$ cat src/rtl/gbsha_fir_pkg.sv
// Shared definitions for the gbsha FIR core: state encoding and width helpers.
package gbsha_fir_pkg;

    // Two-state controller: coefficient capture, then one-sample-per-clock filtering
    typedef enum logic {
        ST_LOAD = 1'b0,
        ST_RUN  = 1'b1
    } fir_state_t;

    // Ceiling log2, usable in constant expressions (returns 0 for value <= 1)
    function automatic int clog2(input int value);
        int result;
        result = 0;
        for (int v = value - 1; v > 0; v = v >> 1) begin
            result++;
        end
        return result;
    endfunction

    // Accumulator width: a full signed product plus enough guard bits to sum every tap
    function automatic int acc_width(input int n_taps, input int bw_in);
        return 2 * bw_in + clog2(n_taps);
    endfunction

    // Width used for range comparison in the narrowing stage; one bit wider than
    // both the accumulator and the output so the limits and the sign are always representable
    function automatic int cmp_width(input int bw_acc, input int bw_out);
        return ((bw_acc > bw_out) ? bw_acc : bw_out) + 1;
    endfunction

endpackage

$ cat src/rtl/gbsha_fir_narrow.sv
// Output narrowing for the FIR core: arithmetic right shift of the accumulator,
// then either clamp to the signed output range or keep the low output bits.
module gbsha_fir_narrow
    import gbsha_fir_pkg::*;
#(
    parameter int BW_acc    = 14,
    parameter int BW_out    = 8,
    parameter int OUT_SHIFT = 0,
    parameter int SATURATE  = 1
) (
    input  logic signed [BW_acc-1:0] acc,
    output logic signed [BW_out-1:0] y
);

    localparam int BW_cmp = cmp_width(BW_acc, BW_out);

    // Largest and smallest values representable in BW_out signed bits, held at compare width
    localparam logic signed [BW_cmp-1:0] SAT_MAX =
        {{(BW_cmp - BW_out + 1){1'b0}}, {(BW_out - 1){1'b1}}};
    localparam logic signed [BW_cmp-1:0] SAT_MIN =
        {{(BW_cmp - BW_out + 1){1'b1}}, {(BW_out - 1){1'b0}}};

    logic signed [BW_acc-1:0] shifted;
    logic signed [BW_cmp-1:0] wide;

    // Scale, sign-extend to compare width, then clamp or wrap into the output width
    always_comb begin
        shifted = acc >>> OUT_SHIFT;
        wide    = BW_cmp'(shifted);
        y       = wide[BW_out-1:0];
        if (SATURATE != 0) begin
            if (wide > SAT_MAX) begin
                y = SAT_MAX[BW_out-1:0];
            end else if (wide < SAT_MIN) begin
                y = SAT_MIN[BW_out-1:0];
            end
        end
    end

endmodule

$ cat src/rtl/gbsha_fir_core.sv
// N-tap direct-form FIR core. After reset (or a reload request) the next N_TAPS
// words on x_in are taken as coefficients coeff[0..N_TAPS-1]; afterwards one
// sample per clock is filtered and the scaled, narrowed result is registered on y_out.
module gbsha_fir_core
    import gbsha_fir_pkg::*;
#(
    parameter int N_TAPS    = 4,
    parameter int BW_in     = 6,
    parameter int BW_out    = 8,
    parameter int OUT_SHIFT = 0,
    parameter int SATURATE  = 1
) (
    input  logic                     clk,
    input  logic                     reset,
    input  logic signed [BW_in-1:0]  x_in,
    input  logic                     load,
    output logic signed [BW_out-1:0] y_out,
    output logic                     coeff_loaded
);

    localparam int BW_prod = 2 * BW_in;
    localparam int BW_acc  = acc_width(N_TAPS, BW_in);
    localparam int IDX_W   = clog2(N_TAPS);
    localparam logic [IDX_W-1:0] IDX_LAST = IDX_W'(N_TAPS - 1);

    fir_state_t state;
    fir_state_t state_next;

    logic [IDX_W-1:0]          idx;
    logic signed [BW_in-1:0]   coeff [N_TAPS];
    logic signed [BW_in-1:0]   x_reg [N_TAPS];
    logic signed [BW_prod-1:0] prod  [N_TAPS];
    logic signed [BW_acc-1:0]  acc;
    logic signed [BW_out-1:0]  y_next;
    logic                      last_capture;
    logic                      shift_en;

    // Decode the two events that drive the datapath: final coefficient capture and a live sample
    always_comb begin
        last_capture = (state == ST_LOAD) && (idx == IDX_LAST);
        shift_en     = (state == ST_RUN) && !load;
    end

    // State register
    always_ff @(posedge clk or posedge reset) begin
        if (reset) begin
            state <= ST_LOAD;
        end else begin
            state <= state_next;
        end
    end

    // Next state: leave LOAD after the last capture, return to it on a reload request in RUN
    always_comb begin
        state_next = state;
        case (state)
            ST_LOAD: begin
                if (last_capture) begin
                    state_next = ST_RUN;
                end
            end
            ST_RUN: begin
                if (load) begin
                    state_next = ST_LOAD;
                end
            end
            default: begin
                state_next = ST_LOAD;
            end
        endcase
    end

    // Status output follows the state register directly
    always_comb begin
        coeff_loaded = (state == ST_RUN);
    end

    // Capture index walks 0..N_TAPS-1 during LOAD and rests at 0 otherwise,
    // so a reload always starts again at coeff[0]
    always_ff @(posedge clk or posedge reset) begin
        if (reset) begin
            idx <= '0;
        end else if (state == ST_LOAD) begin
            if (last_capture) begin
                idx <= '0;
            end else begin
                idx <= idx + 1'b1;
            end
        end else begin
            idx <= '0;
        end
    end

    // Coefficient bank is written only while loading; the load pin is not consulted here
    always_ff @(posedge clk or posedge reset) begin
        if (reset) begin
            for (int k = 0; k < N_TAPS; k++) begin
                coeff[k] <= '0;
            end
        end else if (state == ST_LOAD) begin
            coeff[idx] <= x_in;
        end
    end

    // Sample delay line: shifts in RUN, cleared during LOAD and on the reload edge
    always_ff @(posedge clk or posedge reset) begin
        if (reset) begin
            for (int k = 0; k < N_TAPS; k++) begin
                x_reg[k] <= '0;
            end
        end else if (shift_en) begin
            x_reg[0] <= x_in;
            for (int k = 1; k < N_TAPS; k++) begin
                x_reg[k] <= x_reg[k-1];
            end
        end else begin
            for (int k = 0; k < N_TAPS; k++) begin
                x_reg[k] <= '0;
            end
        end
    end

    // Full-precision signed products and their sum; the guard bits rule out overflow
    always_comb begin
        acc = '0;
        for (int k = 0; k < N_TAPS; k++) begin
            prod[k] = BW_prod'(x_reg[k]) * BW_prod'(coeff[k]);
            acc     = acc + BW_acc'(prod[k]);
        end
    end

    gbsha_fir_narrow #(
        .BW_acc   (BW_acc),
        .BW_out   (BW_out),
        .OUT_SHIFT(OUT_SHIFT),
        .SATURATE (SATURATE)
    ) u_narrow (
        .acc(acc),
        .y  (y_next)
    );

    // Output register: filtered value in RUN, forced to zero while loading or reloading
    always_ff @(posedge clk or posedge reset) begin
        if (reset) begin
            y_out <= '0;
        end else if (shift_en) begin
            y_out <= y_next;
        end else begin
            y_out <= '0;
        end
    end

endmodule

$ cat config.mk
export PLATFORM = ihp-sg13g2
export DESIGN_NAME = gbsha_fir_core
export DESIGN_NICKNAME = d
export VERILOG_FILES = /design/src/rtl/gbsha_fir_pkg.sv /design/src/rtl/gbsha_fir_narrow.sv /design/src/rtl/gbsha_fir_core.sv
export SDC_FILE = /design/constraint.sdc
export NUM_CORES = 1
export LEC_CHECK = 0
export BUFFER_PORTS_ARGS = -buffer_cell sg13g2_buf_4
export CAP_MARGIN = 0
export CORE_ASPECT_RATIO = 1.75
export CORE_MARGIN = 24
export CORE_UTILIZATION = 38
export CTS_BUF_LIST = sg13g2_buf_16
export DETAILED_ROUTE_END_ITERATION = 8
export GPL_ROUTABILITY_DRIVEN = 0
export PLACE_DENSITY_LB_ADDON = 0.25
export SLEW_MARGIN = 10
export SYNTH_ARGS = -nofsm -noshare
export SYNTH_HDL_FRONTEND = slang
export SYNTH_HIERARCHICAL = 1
export SYNTH_SLANG_ARGS = --single-unit
$ cat constraint.sdc
create_clock -name clk -period 6.4 [get_ports clk]
set_clock_uncertainty 0.05 [all_clocks]
set_input_delay 0.32 -clock clk [delete_from_list [all_inputs] [get_ports clk]]
set_output_delay 0.32 -clock clk [all_outputs]
set_load 0.005 [all_outputs]
== Yosys cells after proc, flatten, opt, wreduce, memory -nomap -nowiden ==
Index checks and enable logic that the tools add are counted.

* Equal/unequal tests: 1
* Reductions and logical operators: 4
* Muxes and demuxes: 12
* Add/sub/neg operators: 4
* $lt $le $gt $ge: 4
* Bitwise logic cells: 2
* $mul: 4

{| class="wikitable"
|+ Operators with widths
! kind !! count
|-
| $mul A6 B6 Y12 || 4
|-
| $bwmux W24 || 1
|-
| $mux W24 || 1
|-
| $mux W8 || 3
|-
| $add A13 B12 Y14 || 1
|-
| $add A14 B12 Y14 || 1
|-
| $gt A14 B8 Y1 const B || 1
|-
| $lt A14 B8 Y1 const B || 1
|-
| $add A12 B12 Y13 || 1
|-
| $demux W6 S2 || 1
|-
| $mux W6 || 1
|-
| $mux W2 || 2
|-
| $ge A3 B3 Y1 const B || 1
|-
| $logic_and A1 B1 Y1 || 3
|-
| $lt A3 B1 Y1 const B || 1
|-
| $not A2 Y3 || 1
|-
| $add A2 B1 Y2 const B || 1
|-
| $eq A2 B2 Y1 const B || 1
|-
| $mux W1 || 2
|-
| $pmux W1 S2 || 1
|-
| $logic_not A1 Y1 || 1
|-
| $not A1 Y1 || 1
|}

* Output and inout port bits: 9
* Register bits after elaboration: 59
* Input port bits: 9
* Word-level logic and storage cells: 42

== Depth between registers and ports, before layout ==
Gate-level depths: netlist of run 1.

* Depth after elaboration: 8
* Mapped depth: 32
* Gate-level depth less buffers: 23

== Hierarchy ==
The synthesis of run 1 kept the hierarchy.

{| class="wikitable"
|+ By module, submodules not included
! module !! cells each !! sequential area each (µm²) !! times used !! area each (µm²)
|-
| gbsha_fir_core || 1906 || 2890.3 || 1 || 21729.4
|-
| gbsha_fir_narrow || 26 || 0.0 || 1 || 259.2
|}

== Worst setup path after synthesis of run 1 ==
No wires, ideal clock.

* Path type: flip-flop to flip-flop
* Start point: register coeff[8] (netlist name)
* End point: register y_out[6]
* Library setup time: 0.116 ns
* Path buffers: 6
* Clock period less this slack: 3.849 ns
* Required time: 6.234 ns
* Slack: 2.551 ns
* Cell stages (with the launch flop): 30
* Data arrival time: 3.682 ns
* Path through: dfrbpq_1 buf_4 and2_1 buf_2 xnor2_1 xor2_1 xor2_1 a22oi_1 or4_1 and3_1 buf_4 o21ai_1 a21o_1 buf_4 xnor2_1 xnor2_1 a221oi_1 or3_1 or4_1 buf_8 a21oi_1 a21oi_2 o21ai_1 a21oi_1 xnor2_1 and4_2 buf_4 nand4_1 a22oi_1 and2_1

* Cells in the longest elaborated chain, start to end: 7
* Elaborated cells between the ends (all ways): 8
* Classes of those cells: add/sub (2); mul (1); order compare (2); mux (3)

{| class="wikitable"
|+ RTL lines
! item !! RTL line !! source
|-
| from (decl) || gbsha_fir_core.sv:30 || <nowiki>logic signed [BW_in-1:0] coeff [N_TAPS];</nowiki>
|-
| from (signal, indexed assignment) || gbsha_fir_core.sv:101 || <nowiki>coeff[idx] <= x_in;</nowiki>
|-
| $mul A6 B6 Y12 * || gbsha_fir_core.sv:127 || <nowiki>prod[k] = BW_prod'(x_reg[k]) * BW_prod'(coeff[k]);</nowiki>
|-
| $add A13 B12 Y14 * || gbsha_fir_core.sv:128 || <nowiki>acc = acc + BW_acc'(prod[k]);</nowiki>
|-
| $add A14 B12 Y14 * || gbsha_fir_core.sv:128 ||
|-
| via acc[12] || gbsha_fir_core.sv:33 || <nowiki>logic signed [BW_acc-1:0] acc;</nowiki>
|-
| $lt A14 B8 Y1 || gbsha_fir_narrow.sv:34 || <nowiki>end else if (wide < SAT_MIN) begin</nowiki>
|-
| $mux W8 || gbsha_fir_narrow.sv:34 ||
|-
| $mux W8 * || gbsha_fir_narrow.sv:32 || <nowiki>if (wide > SAT_MAX) begin</nowiki>
|-
| via y_next[6] || gbsha_fir_core.sv:34 || <nowiki>logic signed [BW_out-1:0] y_next;</nowiki>
|-
| $mux W8 * || gbsha_fir_core.sv:146 || <nowiki>end else if (shift_en) begin</nowiki>
|-
| to (signal assigned) || gbsha_fir_core.sv:147 || <nowiki>y_out <= y_next;</nowiki>
|-
| to (decl) || gbsha_fir_core.sv:17 || <nowiki>output logic signed [BW_out-1:0] y_out,</nowiki>
|}

The timed path passes the listed nets; every way through them passes the cells marked *.
A chain may end at the register's enable or synchronous reset.

== Worst setup path after layout of run 1 ==
* Start point: register x_reg[14] (netlist name)
* End point: register y_out[4]

* Cells in the longest elaborated chain, start to end: 8
* Elaborated cells between the ends (all ways): 9
* Classes of those cells: add/sub (3); mul (1); order compare (2); mux (3)

{| class="wikitable"
|+ RTL lines
! item !! RTL line !! source
|-
| from (decl) || gbsha_fir_core.sv:31 || <nowiki>logic signed [BW_in-1:0] x_reg [N_TAPS];</nowiki>
|-
| from (signal, indexed assignment) || gbsha_fir_core.sv:114 || <nowiki>x_reg[k] <= x_reg[k-1];</nowiki>
|-
| $mul A6 B6 Y12 * || gbsha_fir_core.sv:127 ||
|-
| $add A12 B12 Y13 * || gbsha_fir_core.sv:128 ||
|-
| $add A13 B12 Y14 * || gbsha_fir_core.sv:128 ||
|-
| $add A14 B12 Y14 * || gbsha_fir_core.sv:128 ||
|-
| via acc[12] || gbsha_fir_core.sv:33 ||
|-
| $lt A14 B8 Y1 || gbsha_fir_narrow.sv:34 ||
|-
| $mux W8 || gbsha_fir_narrow.sv:34 ||
|-
| $mux W8 * || gbsha_fir_narrow.sv:32 ||
|-
| via y_next[4] || gbsha_fir_core.sv:34 ||
|-
| $mux W8 * || gbsha_fir_core.sv:146 ||
|}

Marks and branches as above.

==> flow_results.org, run 1 <==
** Outcome
- The flow ran to the end, but the final reports show violations.
- The checks that failed: fanout limit.

** Timing
- Count of endpoints failing hold in the final timing report :: 0
- Slew at the pin closest to its max-slew limit :: 0.907 ns
- Number of max-fanout violations in the final report :: 1
- The worst path uses 76.9% of the clock period.
- Number of setup violations in the final report :: 0
- The final number of max-transition violations came to 0.
- Relative slew slack :: 63.8%
- Setup repair after global routing left no endpoint under its margin.
- Peak clock frequency supported by timing :: 203 MHz
- Time the worst path needs with I/O delays and setup :: 4.92 ns
- Setup total negative slack on the finished layout was measured at 0 ns.

** Global routing
- Largest net degree at the start of global routing :: 17
- Routing usage on Metal4 :: 0.414%
- The first global-routing pass estimated 78.4 mm of wire.
- Metal2 demand-to-capacity share in global routing :: 24.7%
- Number of global-route vias before repair :: 11400
- Leftover overflow at the end of global routing :: 0
- Metal2 is the most crowded layer.
- Global routing used 8.11% of the available tracks across all layers.
- The number of antenna violations at the first check in global routing was 0.
- GR Util Metal3 :: 9.07%

** Yosys
- Number of flip-flops and latches in the synthesized netlist :: 59
- Cells after Synth :: 1932
- The most used flip-flop cell after synthesis is sg13g2_dfrbpq_1.
- Number of warnings printed during yosys synthesis :: 4
- A synthesized cell averages 11.4 sq um.
- The netlist uses 35 different library cells.
- Share of Yosys cell area claimed by the top area cell type :: 14.2%
- In the post-synthesis netlist, the biggest area contributors are sg13g2_xnor2_1, sg13g2_dfrbpq_1, sg13g2_nand2_1.
- In the synthesized netlist, the cells that appear most often are sg13g2_nand2_1, sg13g2_xnor2_1, sg13g2_o21ai_1.
- By instance count, the leading cell after synthesis is sg13g2_nand2_1.
- Post-synthesis instance area :: 22000 sq um
- Net count of the mapped netlist :: 1941
- Post-synthesis cell type with the largest combined area :: sg13g2_xnor2_1
- After synthesis, flip-flops and latches occupy 13.1% of the total area.

** Clocking
- Clock buffer count from CTS :: 17
- Register clock-pin slew on the reported worst setup and hold paths :: 0.02 ns
- Number of hold buffers added after cts :: 0
- Cells resized by post-CTS repair :: 0
- Clock latency on the worst-skew pair, taken at its later pin, is 0.22 ns.
- Root Buffer Master :: sg13g2_buf_16
- Number of levels in the clock H-tree :: 4
- Longest Clk Path Bufs :: 2
- TritonCTS built the clock tree.
- CTS saw 59 sinks.
- Setup bufs post-CTS :: 0

** Detailed routing
- Total length of routed wires :: 51.8 mm
- In this run the remaining antenna-violating nets after routing total 0.
- Summed over all nets, wire length on Metal3 after detailed routing comes to 16.6 mm.
- Residual DRC count :: 0
- Post-DR wirelength/cell :: 27.7 um
- Detailed routing placed a total of 4.68 mm of wire on Metal4.
- Routed via count divided by cell count :: 6.95
- First-pass DRT Iterations :: 5
- Routed length on Metal2 :: 30.4 mm
- Overall via count from detail_route :: 13000
- DR iter-0 viols :: 874

** Setup path
- Setup crit end kind :: flop
- STA puts the critical path data required time at 6.45 ns.
- Crit-path most repeated cell :: sg13g2_xnor2_1
- The slowest stage of the critical path is the sg13g2_nor4_1 cell.
- Worst Setup Path Type :: reg2reg
- Critical path's largest stage delay :: 0.38 ns
- At the worst endpoint, the arrival time is 4.98 ns.
- Startpoint Class :: flop
- Maximum fanout count along the critical path :: 8

** Placement
- HPWL Detailed :: 43.7 mm
- During placement, the flow inserted port buffers numbering 17.

** Floorplan
- Measured along the x axis, the die boundary spans 230 um.
- Tapcell Cnt :: 0
- Number of rows created at floorplan :: 83
- Starting Density :: 38.6%
- 18 I/O pins were placed.
- Overall die height :: 366 um
- Die area :: 84200 sq um
- The region available for standard cell placement spans 56900 sq um.

** Layout
- In the final layout, the share of cells above drive strength 1 is 2.57%.
- The area growth from synthesis to layout is -0.586%.
- Nets :: 1877
- # diodes :: 0

** Worst hold path
- The tightest min-delay check is of the in2reg type.

** Job
- Number of max-cap violations :: 0
layout by cell type (no fill, tap or decap), drive strengths merged, types with 47 or more instances in the layout:
cell	n
nand2	282
xnor2	215
o21ai	170
buf	139
a21oi	134
nor2	116
xor2	95
and2	74
dfrbpq	59
inv	58
nand2b	55
a21o	54
a22oi	51
nand3	48
nor3	47
per-layer routing:
metal   vias up  share of wire [%]
Metal1     6402                  -
Metal2     5977                 59
Metal3      617                 32
Metal4        2                9.0
Metal5        -              0.031
cell families after synthesis:
group           Yosys count  synth area share [%]
mux                      40                  3.30
buf+inv                 258                  10.1
flops                    59                  13.1
xor+xnor                310                  20.5
simple gates            828                  32.9
compound gates          437                  20.1
worst max-delay path, delay by kind of cell, from the launching register on:
kind | cells | cell delay (ns)
xor gates and xnor gates | 9 | 1.84
AOI/OAI and AO/OA | 8 | 1.15
and+or+nand+nor | 6 | 1.14
buffers and inverters | 2 | 0.39
DFF | 1 | 0.23
worst paths after layout:
path / cells past startpoint / endpoint / from / slack (ns)
min in group asynchronous: 2 / x_reg[13] / reset / 0.39
setup / recovery: 25 / y_out[4] / x_reg[14] / 1.48
hold reg to reg: 1 / x_reg[13] / x_reg[19] / 0.24
max in group asynchronous: 5 / x_reg[22] / reset / 5.07
hold / removal: 2 / x_reg[20] / x_in[2] / 0.22
setup reg to reg: 25 / y_out[4] / x_reg[14] / 1.48
layout make-up:
cell class,count,area (sq um)
Fill cell,3794,35100
Inverter,53,288
Sequential cell,59,2890
Timing Repair Buffer,122,1010
Multi-Input combinational cell,1615,16900
Clock inverter,5,27.2
Clock buffer,17,771
per-stage QoR:
stage / cells / worst slack [ns] / utilization (%) / cell area (sq um) / hold WS [ns]
CTS: 1871 / 1.50 / 38.4 / 21900 / 0.166
global route: 1871 / 1.02 / 38.4 / 21900 / 0.176
floorplan: 1932 / 2.55 / - / 22000 / 0.212
global placement: 1849 / 1.62 / 37.0 / 21100 / 0.224
detailed placement: 1849 / 1.54 / 37.0 / 21100 / 0.234
finish: 1871 / 1.48 / 38.4 / 21900 / 0.221
Power of run 1 is not shown: default switching activity piles up to over one toggle a cycle in this logic, so the estimate is an artifact.
==> run 2: changes to the inputs <==
--- a/config.mk
+++ b/config.mk
@@ -5,6 +5,7 @@
 export SDC_FILE = /design/constraint.sdc
 export NUM_CORES = 1
 export LEC_CHECK = 0
+export ABC_AREA = 1
 export BUFFER_PORTS_ARGS = -buffer_cell sg13g2_buf_4
 export CAP_MARGIN = 0
 export CORE_ASPECT_RATIO = 1.75
==> constraint.sdc (replaced) <==
create_clock -name clk -period 4.5 [get_ports clk]
set_clock_uncertainty 0.05 [all_clocks]
set_input_delay 0.225 -clock clk [delete_from_list [all_inputs] [get_ports clk]]
set_output_delay 0.225 -clock clk [all_outputs]
set_load 0.005 [all_outputs]
==> flow_results.org, run 2 <==
** Clocking
- TritonCTS clock tree :: done
- Register clock-pin slew on the reported worst setup and hold paths :: 0.02 ns
- The tree built by TritonCTS fans out to 59 sinks.
- The number of clock buffers added by TritonCTS is 17.
- Number of hold buffers added after cts :: 0
- Number of levels in the clock H-tree :: 4
- Longest Clk Path Bufs :: 2
- Insertion delay to the later sink of the worst-skew pair :: 0.22 ns
- Root Buffer Master :: sg13g2_buf_16

** Timing
- Post-Route Setup TNS :: 0 ns
- Relative slew slack :: 83.4%
- Peak clock frequency supported by timing :: 246 MHz
- The final number of max-transition violations was 0.
- The number of max-fanout violations in the final report was 1.
- Of the available clock period, the critical path in the final layout requires 90.4%.
- For the pin with the worst max-slew slack, the measured transition is 0.416 ns.
- Time the worst path needs with I/O delays and setup :: 4.07 ns
- Setup repair after global routing left no endpoint under its margin.
- Count of endpoints failing hold in the final timing report :: 0
- Number of setup violations in the final report :: 0

** Global routing
- GR Util Metal3 :: 7.96%
- Global routing used 20.5% of the available Metal2 tracks.
- Grt peak-use layer :: Metal2
- Global routing consumed, on the Metal4 layer, 0.0614% of the routing resources.
- The first global-routing pass estimated 54.7 mm of wire.
- Antenna violations before repair :: 0
- Global routing usage summed across all routing layers :: 6.79%
- The number of global-route vias before repair was 8255.
- After global routing the overflow that remains totals 0.
- Largest net degree at the start of global routing :: 17

** Detailed routing
- Overall via count from detail_route :: 9084
- Using the TritonRoute via totals, the vias-per-cell ratio works out to 5.77.
- Antenna-violating nets left :: 0
- DR iter-0 viols :: 423
- The first detailed-routing pass took 5 iterations.
- Post-DR wirelength/cell :: 23.0 um
- Wires add up to 36.2 mm.
- Residual DRC count :: 0

** Setup path
- Worst Path Buf+Inv :: 5
- Maximum fanout count along the critical path :: 7
- WP data arrival :: 4.11 ns
- The worst setup path is launched from a flop.
- Setup crit end kind :: flop
- Broken down by cell family, the worst path's largest delay share belongs to simple AND/OR/NAND/NOR gates.
- Critical path's slowest cell :: sg13g2_dfrbpq_1
- Counting stages on the worst path, the most repeated cell is sg13g2_nand2_2.
- The critical path in this run is classified as reg2reg.
- The largest single stage delay on the critical path is 0.32 ns.
- CP required :: 4.54 ns

** Yosys
- Number of flip-flops and latches in the synthesized netlist :: 59
- Synthesis produced a netlist whose cell count is 1586.
- Post-synthesis cell type with the largest combined area :: sg13g2_xnor2_1
- Sequential elements use 16.3% of the synthesized area.
- For this run, the number of Yosys warnings is 4.
- Cell types occupying the most area after synthesis :: sg13g2_xnor2_1, sg13g2_dfrbpq_1, sg13g2_nand2_1
- The number of nets in the synthesized netlist is 1595.
- In the synthesized netlist, the cells that appear most often are sg13g2_nand2_1, sg13g2_xnor2_1, sg13g2_inv_1.
- The cell area that synthesis handed to floorplanning was 17700 sq um.
- Mean instance size in the synthesized netlist :: 11.2 sq um
- Most common cell in the synthesized netlist :: sg13g2_nand2_1
- In the synthesized netlist the dominant register cell turns out to be sg13g2_dfrbpq_1.
- After synthesis, the netlist uses 31 different library cells.
- Share of Yosys cell area claimed by the top area cell type :: 17.6%

** Layout
- Nets :: 1579
- # diodes :: 0
- Sequential Area :: 2900 sq um
- The top cell types in the final layout, fill and taps aside, are sg13g2_nand2_1, sg13g2_xnor2_1, sg13g2_inv_1, sg13g2_nor2_1, sg13g2_nand3_1.
- Leaving out fill and tap cells, the most frequent cell in the layout is sg13g2_nand2_1.
- Area of the multi-input gates :: 12600 sq um
- Compared with the post-synthesis result, the final layout area differs by 0.563%.
- The post-route netlist has 8.71% of its cells at a drive strength greater than 1.
- Fill cells in the final layout number 3036.

** Outcome
- Outcome :: finished, violations left
- The checks that failed: fanout limit.

** Floorplan
- The initialized floorplan defines 74 standard-cell rows.
- Die area :: 70600 sq um
- Core area :: 45700 sq um
- In this run the vertical extent of the chip is 334 um.
- X dimension of the die :: 211 um
- Tapcell Cnt :: 0
- Starting Density :: 38.9%
- 18 I/O pins were placed.

** Job
- The tool flagged a number of max-cap violations equal to 0.

** Worst hold path
- The path class of the tightest hold or removal check is reg2reg.

** Placement
- During placement, the flow inserted port buffers numbering 17.
- HPWL Detailed :: 31.3 mm
-- run 2: routing by layer --
metal / part of all wire [%] / wire length [um] / vias to the layer above
Metal1: - / - / 4884
Metal2: 64 / 23000 / 3971
Metal3: 32 / 11500 / 229
Metal4: 4.7 / 1710 / 0
Metal5: 0 / 0 / -
-- run 2: area by class of cell --
cell class | count | share of cell area, %
multi-input cells | 1259 | 70.6
repair buffers | 45 | 2.60
clock inverters | 5 | 0.152
clock buffers | 17 | 4.32
flip-flops and latches | 59 | 16.2
inverters | 188 | 6.12
-- run 2: path summary, 6_finish.rpt --
kind | start | to | slack [ns] | cells past startpoint
max | coeff[11] | y_out[2] | 0.43 | 36
min | idx[0] | idx[0] | 0.22 | 1
max reg2reg | coeff[11] | y_out[2] | 0.43 | 36
min reg2reg | idx[0] | idx[0] | 0.22 | 1
max in group asynchronous | reset | coeff[7] | 3.17 | 5
min in group asynchronous | reset | coeff[12] | 0.29 | 2
-- run 2: kinds of logic after synthesis --
family,after synthesis,share of synthesized area [%]
AO/OA/AOI/OAI,185,9.80
XOR/XNOR,319,26.1
buffers and inverters,268,12.8
flip-flops,59,16.3
AND/OR/NAND/NOR,755,35.0
-- run 2: worst register-to-register path: cells and delay by family (launching register included) --
family | cells | stage delay [ns]
simple gates | 21 | 1.66
flops | 1 | 0.32
xor+xnor | 10 | 1.63
buf+inv | 5 | 0.33
-- run 2: timing repair --
item,in CTS,in global routing
gates resized for setup,0,7
setup endpoints to repair,0,7
hold endpoints to repair,0,0
setup buffers,0,6
-- run 2: through the flow --
stage                     setup WS, ns  instance area [sq um]  std cells  utilization [%]  hold slack (ns)
after detailed placement         0.388                  17000       1545             37.2            0.218
after floorplan                   1.14                  17700       1586                -            0.199
final                            0.432                  17800       1573             39.1            0.220
after CTS                        0.382                  17800       1567             38.9            0.211
after global placement           0.402                  17000       1545             37.2            0.211
after global routing           0.00866                  17800       1573             39.1            0.226
Power of run 2 is left out for the same reason.
==> run 3: changes to the inputs <==
--- a/config.mk
+++ b/config.mk
@@ -15,6 +15,7 @@
 export DETAILED_ROUTE_END_ITERATION = 8
 export GPL_ROUTABILITY_DRIVEN = 0
 export PLACE_DENSITY_LB_ADDON = 0.25
+export REMOVE_ABC_BUFFERS = 1
 export SLEW_MARGIN = 10
 export SYNTH_ARGS = -nofsm -noshare
 export SYNTH_HDL_FRONTEND = slang
==> flow_results.org, run 3 (synthesis gave the netlist of run 2 again) <==
** Global routing
- First-pass GRT wire length :: 55.5 mm
- Antenna violations before repair :: 0
- The number of global-route vias before repair came to 8337.
- Global routing usage summed across all routing layers :: 6.91%
- Leftover overflow at the end of global routing :: 0
- Largest net degree at the start of global routing :: 17

** Setup path
- WP data arrival :: 4.16 ns
- The worst setup path is captured at a flop.
- The worst register-to-register path begins at x_reg[13].
- CP required :: 4.54 ns
- Startpoint Class :: flop
- RR Endpoint :: y_out[4]
- Critical path's slowest cell :: sg13g2_dfrbpq_1
- Critical path startpoint :: x_reg[13]
- Maximum fanout count along the critical path :: 7
- By startpoint and endpoint, the worst setup path is classified as reg2reg.
- Counting cells, the worst reg-to-reg path comes to 37.
- In this design, the critical path's most frequently occurring cell is sg13g2_nand2_2.
- The most critical setup path has its endpoint at y_out[4].
- Critical path's largest stage delay :: 0.34 ns
- The worst register-to-register path has a setup slack of 0.38 ns.

** Detailed routing
- Total length of routed wires :: 36.5 mm
- Residual DRC count :: 0
- After detailed routing, the average wire length per cell comes to 23.3 um.
- Routed length on Metal2 :: 23.0 mm
- In the routed layout, each cell is associated on average with a via count of 5.76.
- Antenna-violating nets left :: 0
- Metal4 WL :: 2.16 mm
- Across all layers, the routed design uses 9021 vias.
- Before antenna repair, the detailed router went through 4 iterations.
- In this run, the number of DRC markers left after iteration 0 of detailed routing was 470.
- After detailed routing, the Metal3 layer carries 11.3 mm of wire.

** Timing
- Peak clock frequency supported by timing :: 243 MHz
- Slew at the pin closest to its max-slew limit :: 0.407 ns
- The number of max-fanout violations in the final report was 1.
- Setup violations remaining at the end of the flow were counted as 0.
- The final number of max-transition violations is 0.
- Summed over all failing endpoints, the final setup total negative slack is 0 ns.
- Time the worst path needs with I/O delays and setup :: 4.12 ns
- The count of endpoints failing hold in the final timing report is 0.
- RSZ-0062 raised after global routing :: no
- Relative slew slack :: 83.8%
- Post-route fraction of the period consumed by the critical path :: 91.6%

** Layout
- The net count of the finished layout is 1573.
- In the layout the commonest cells are sg13g2_nand2_1, sg13g2_xnor2_1, sg13g2_inv_1, sg13g2_nor2_1, sg13g2_nand3_1.
- The library cell used most frequently in the layout, excluding fill and tap cells, is sg13g2_nand2_1.
- The number of antenna diodes in the final layout is 0.
- Fraction of final layout cells sized beyond drive strength 1 :: 8.04%
- Area added between synthesis and finish :: 0.112%

** Floorplan
- X dimension of the die :: 211 um
- Tapcell Cnt :: 0
- In this run the vertical extent of the chip is 334 um.
- During I/O placement, the number of pins put on the boundary was 18.
- Core area :: 45700 sq um
- Row generation in the floorplan step produced 74 rows.
- For this configuration, the core starts out at a cell density of 38.9%.
- Die area :: 70600 sq um

** Outcome
- The checks that failed: fanout limit.
- Outcome :: finished, violations left

** Placement
- Count of input and output buffers :: 17
- HPWL Detailed :: 32.0 mm

** Clocking
- For the worst-skew pair, the clock arrives at the later sink with an insertion delay of 0.22 ns.
- Counting every sink on the clock net gives 59.
- The H-tree was split into 4 levels.
- Cells resized by post-CTS repair :: 0
- TritonCTS built the clock tree.
- Clock buffer count from CTS :: 17
- Root Buffer Master :: sg13g2_buf_16
- Register clock-pin slew on the reported worst setup and hold paths :: 0.02 ns
- The clock passes through at most 2 buffers.

** Worst hold path
- The min-delay analysis places its worst path in the category reg2reg.

** Job
- Max-cap violations in this run came to 0.
-- run 3: routing by layer --
metal	global-route usage, %	vias up	share of wire [%]
Metal1	-	4873	-
Metal2	20.6	3919	63
Metal3	7.94	225	31
Metal4	0.498	4	5.9
Metal5	0	-	0.090
-- run 3: cell type report --
| cell class | count | area, sq um |
|---|---|---|
| Timing Repair Buffer | 39 | 408 |
| Clock inverter | 5 | 27.2 |
| Clock buffer | 17 | 771 |
| Sequential cell | 59 | 2890 |
| Fill cell | 3083 | 27900 |
| Multi-Input combinational cell | 1259 | 12600 |
| Inverter | 188 | 1090 |
-- run 3: worst min path at each step --
| stage | startpoint | to | slack, ns | cells after the start |
|---|---|---|---|---|
| global route | load | x_reg[22] | 0.21 | 3 |
| CTS | load | x_reg[22] | 0.21 | 3 |
| detailed placement | idx[0] | idx[0] | 0.22 | 1 |
| floorplan | idx[0] | idx[0] | 0.20 | 1 |
| global placement | idx[0] | idx[0] | 0.21 | 1 |
| finish | idx[0] | idx[0] | 0.22 | 1 |
-- run 3: per-stage QoR --
step                setup WS [ns]  cell area (sq um)  instances  hold slack, ns  utilization [%]
floorplan                    1.05              16600       1506           0.199                -
global placement            0.488              16900       1542           0.209             37.1
CTS                         0.388              17700       1564           0.205             38.9
global route              0.00934              17800       1567           0.209             38.9
finish                      0.380              17800       1567           0.223             38.9
detailed placement          0.407              16900       1542           0.217             37.1
-- run 3: critical path: cells and delay by family, from the launching register on --
kind | cells | cell delay (ns)
AND/OR/NAND/NOR | 25 | 1.94
XOR/XNOR | 8 | 1.29
flip-flops | 1 | 0.34
AO/OA/AOI/OAI | 1 | 0.19
buffers and inverters | 3 | 0.16
-- run 3: what timing repair did --
action | 4_1_cts | 5_1_grt
setup buffers | 0 | 3
endpoints found under the setup margin | 0 | 2
hold buffers | 0 | 0
Power of run 3 is left out for the same reason.
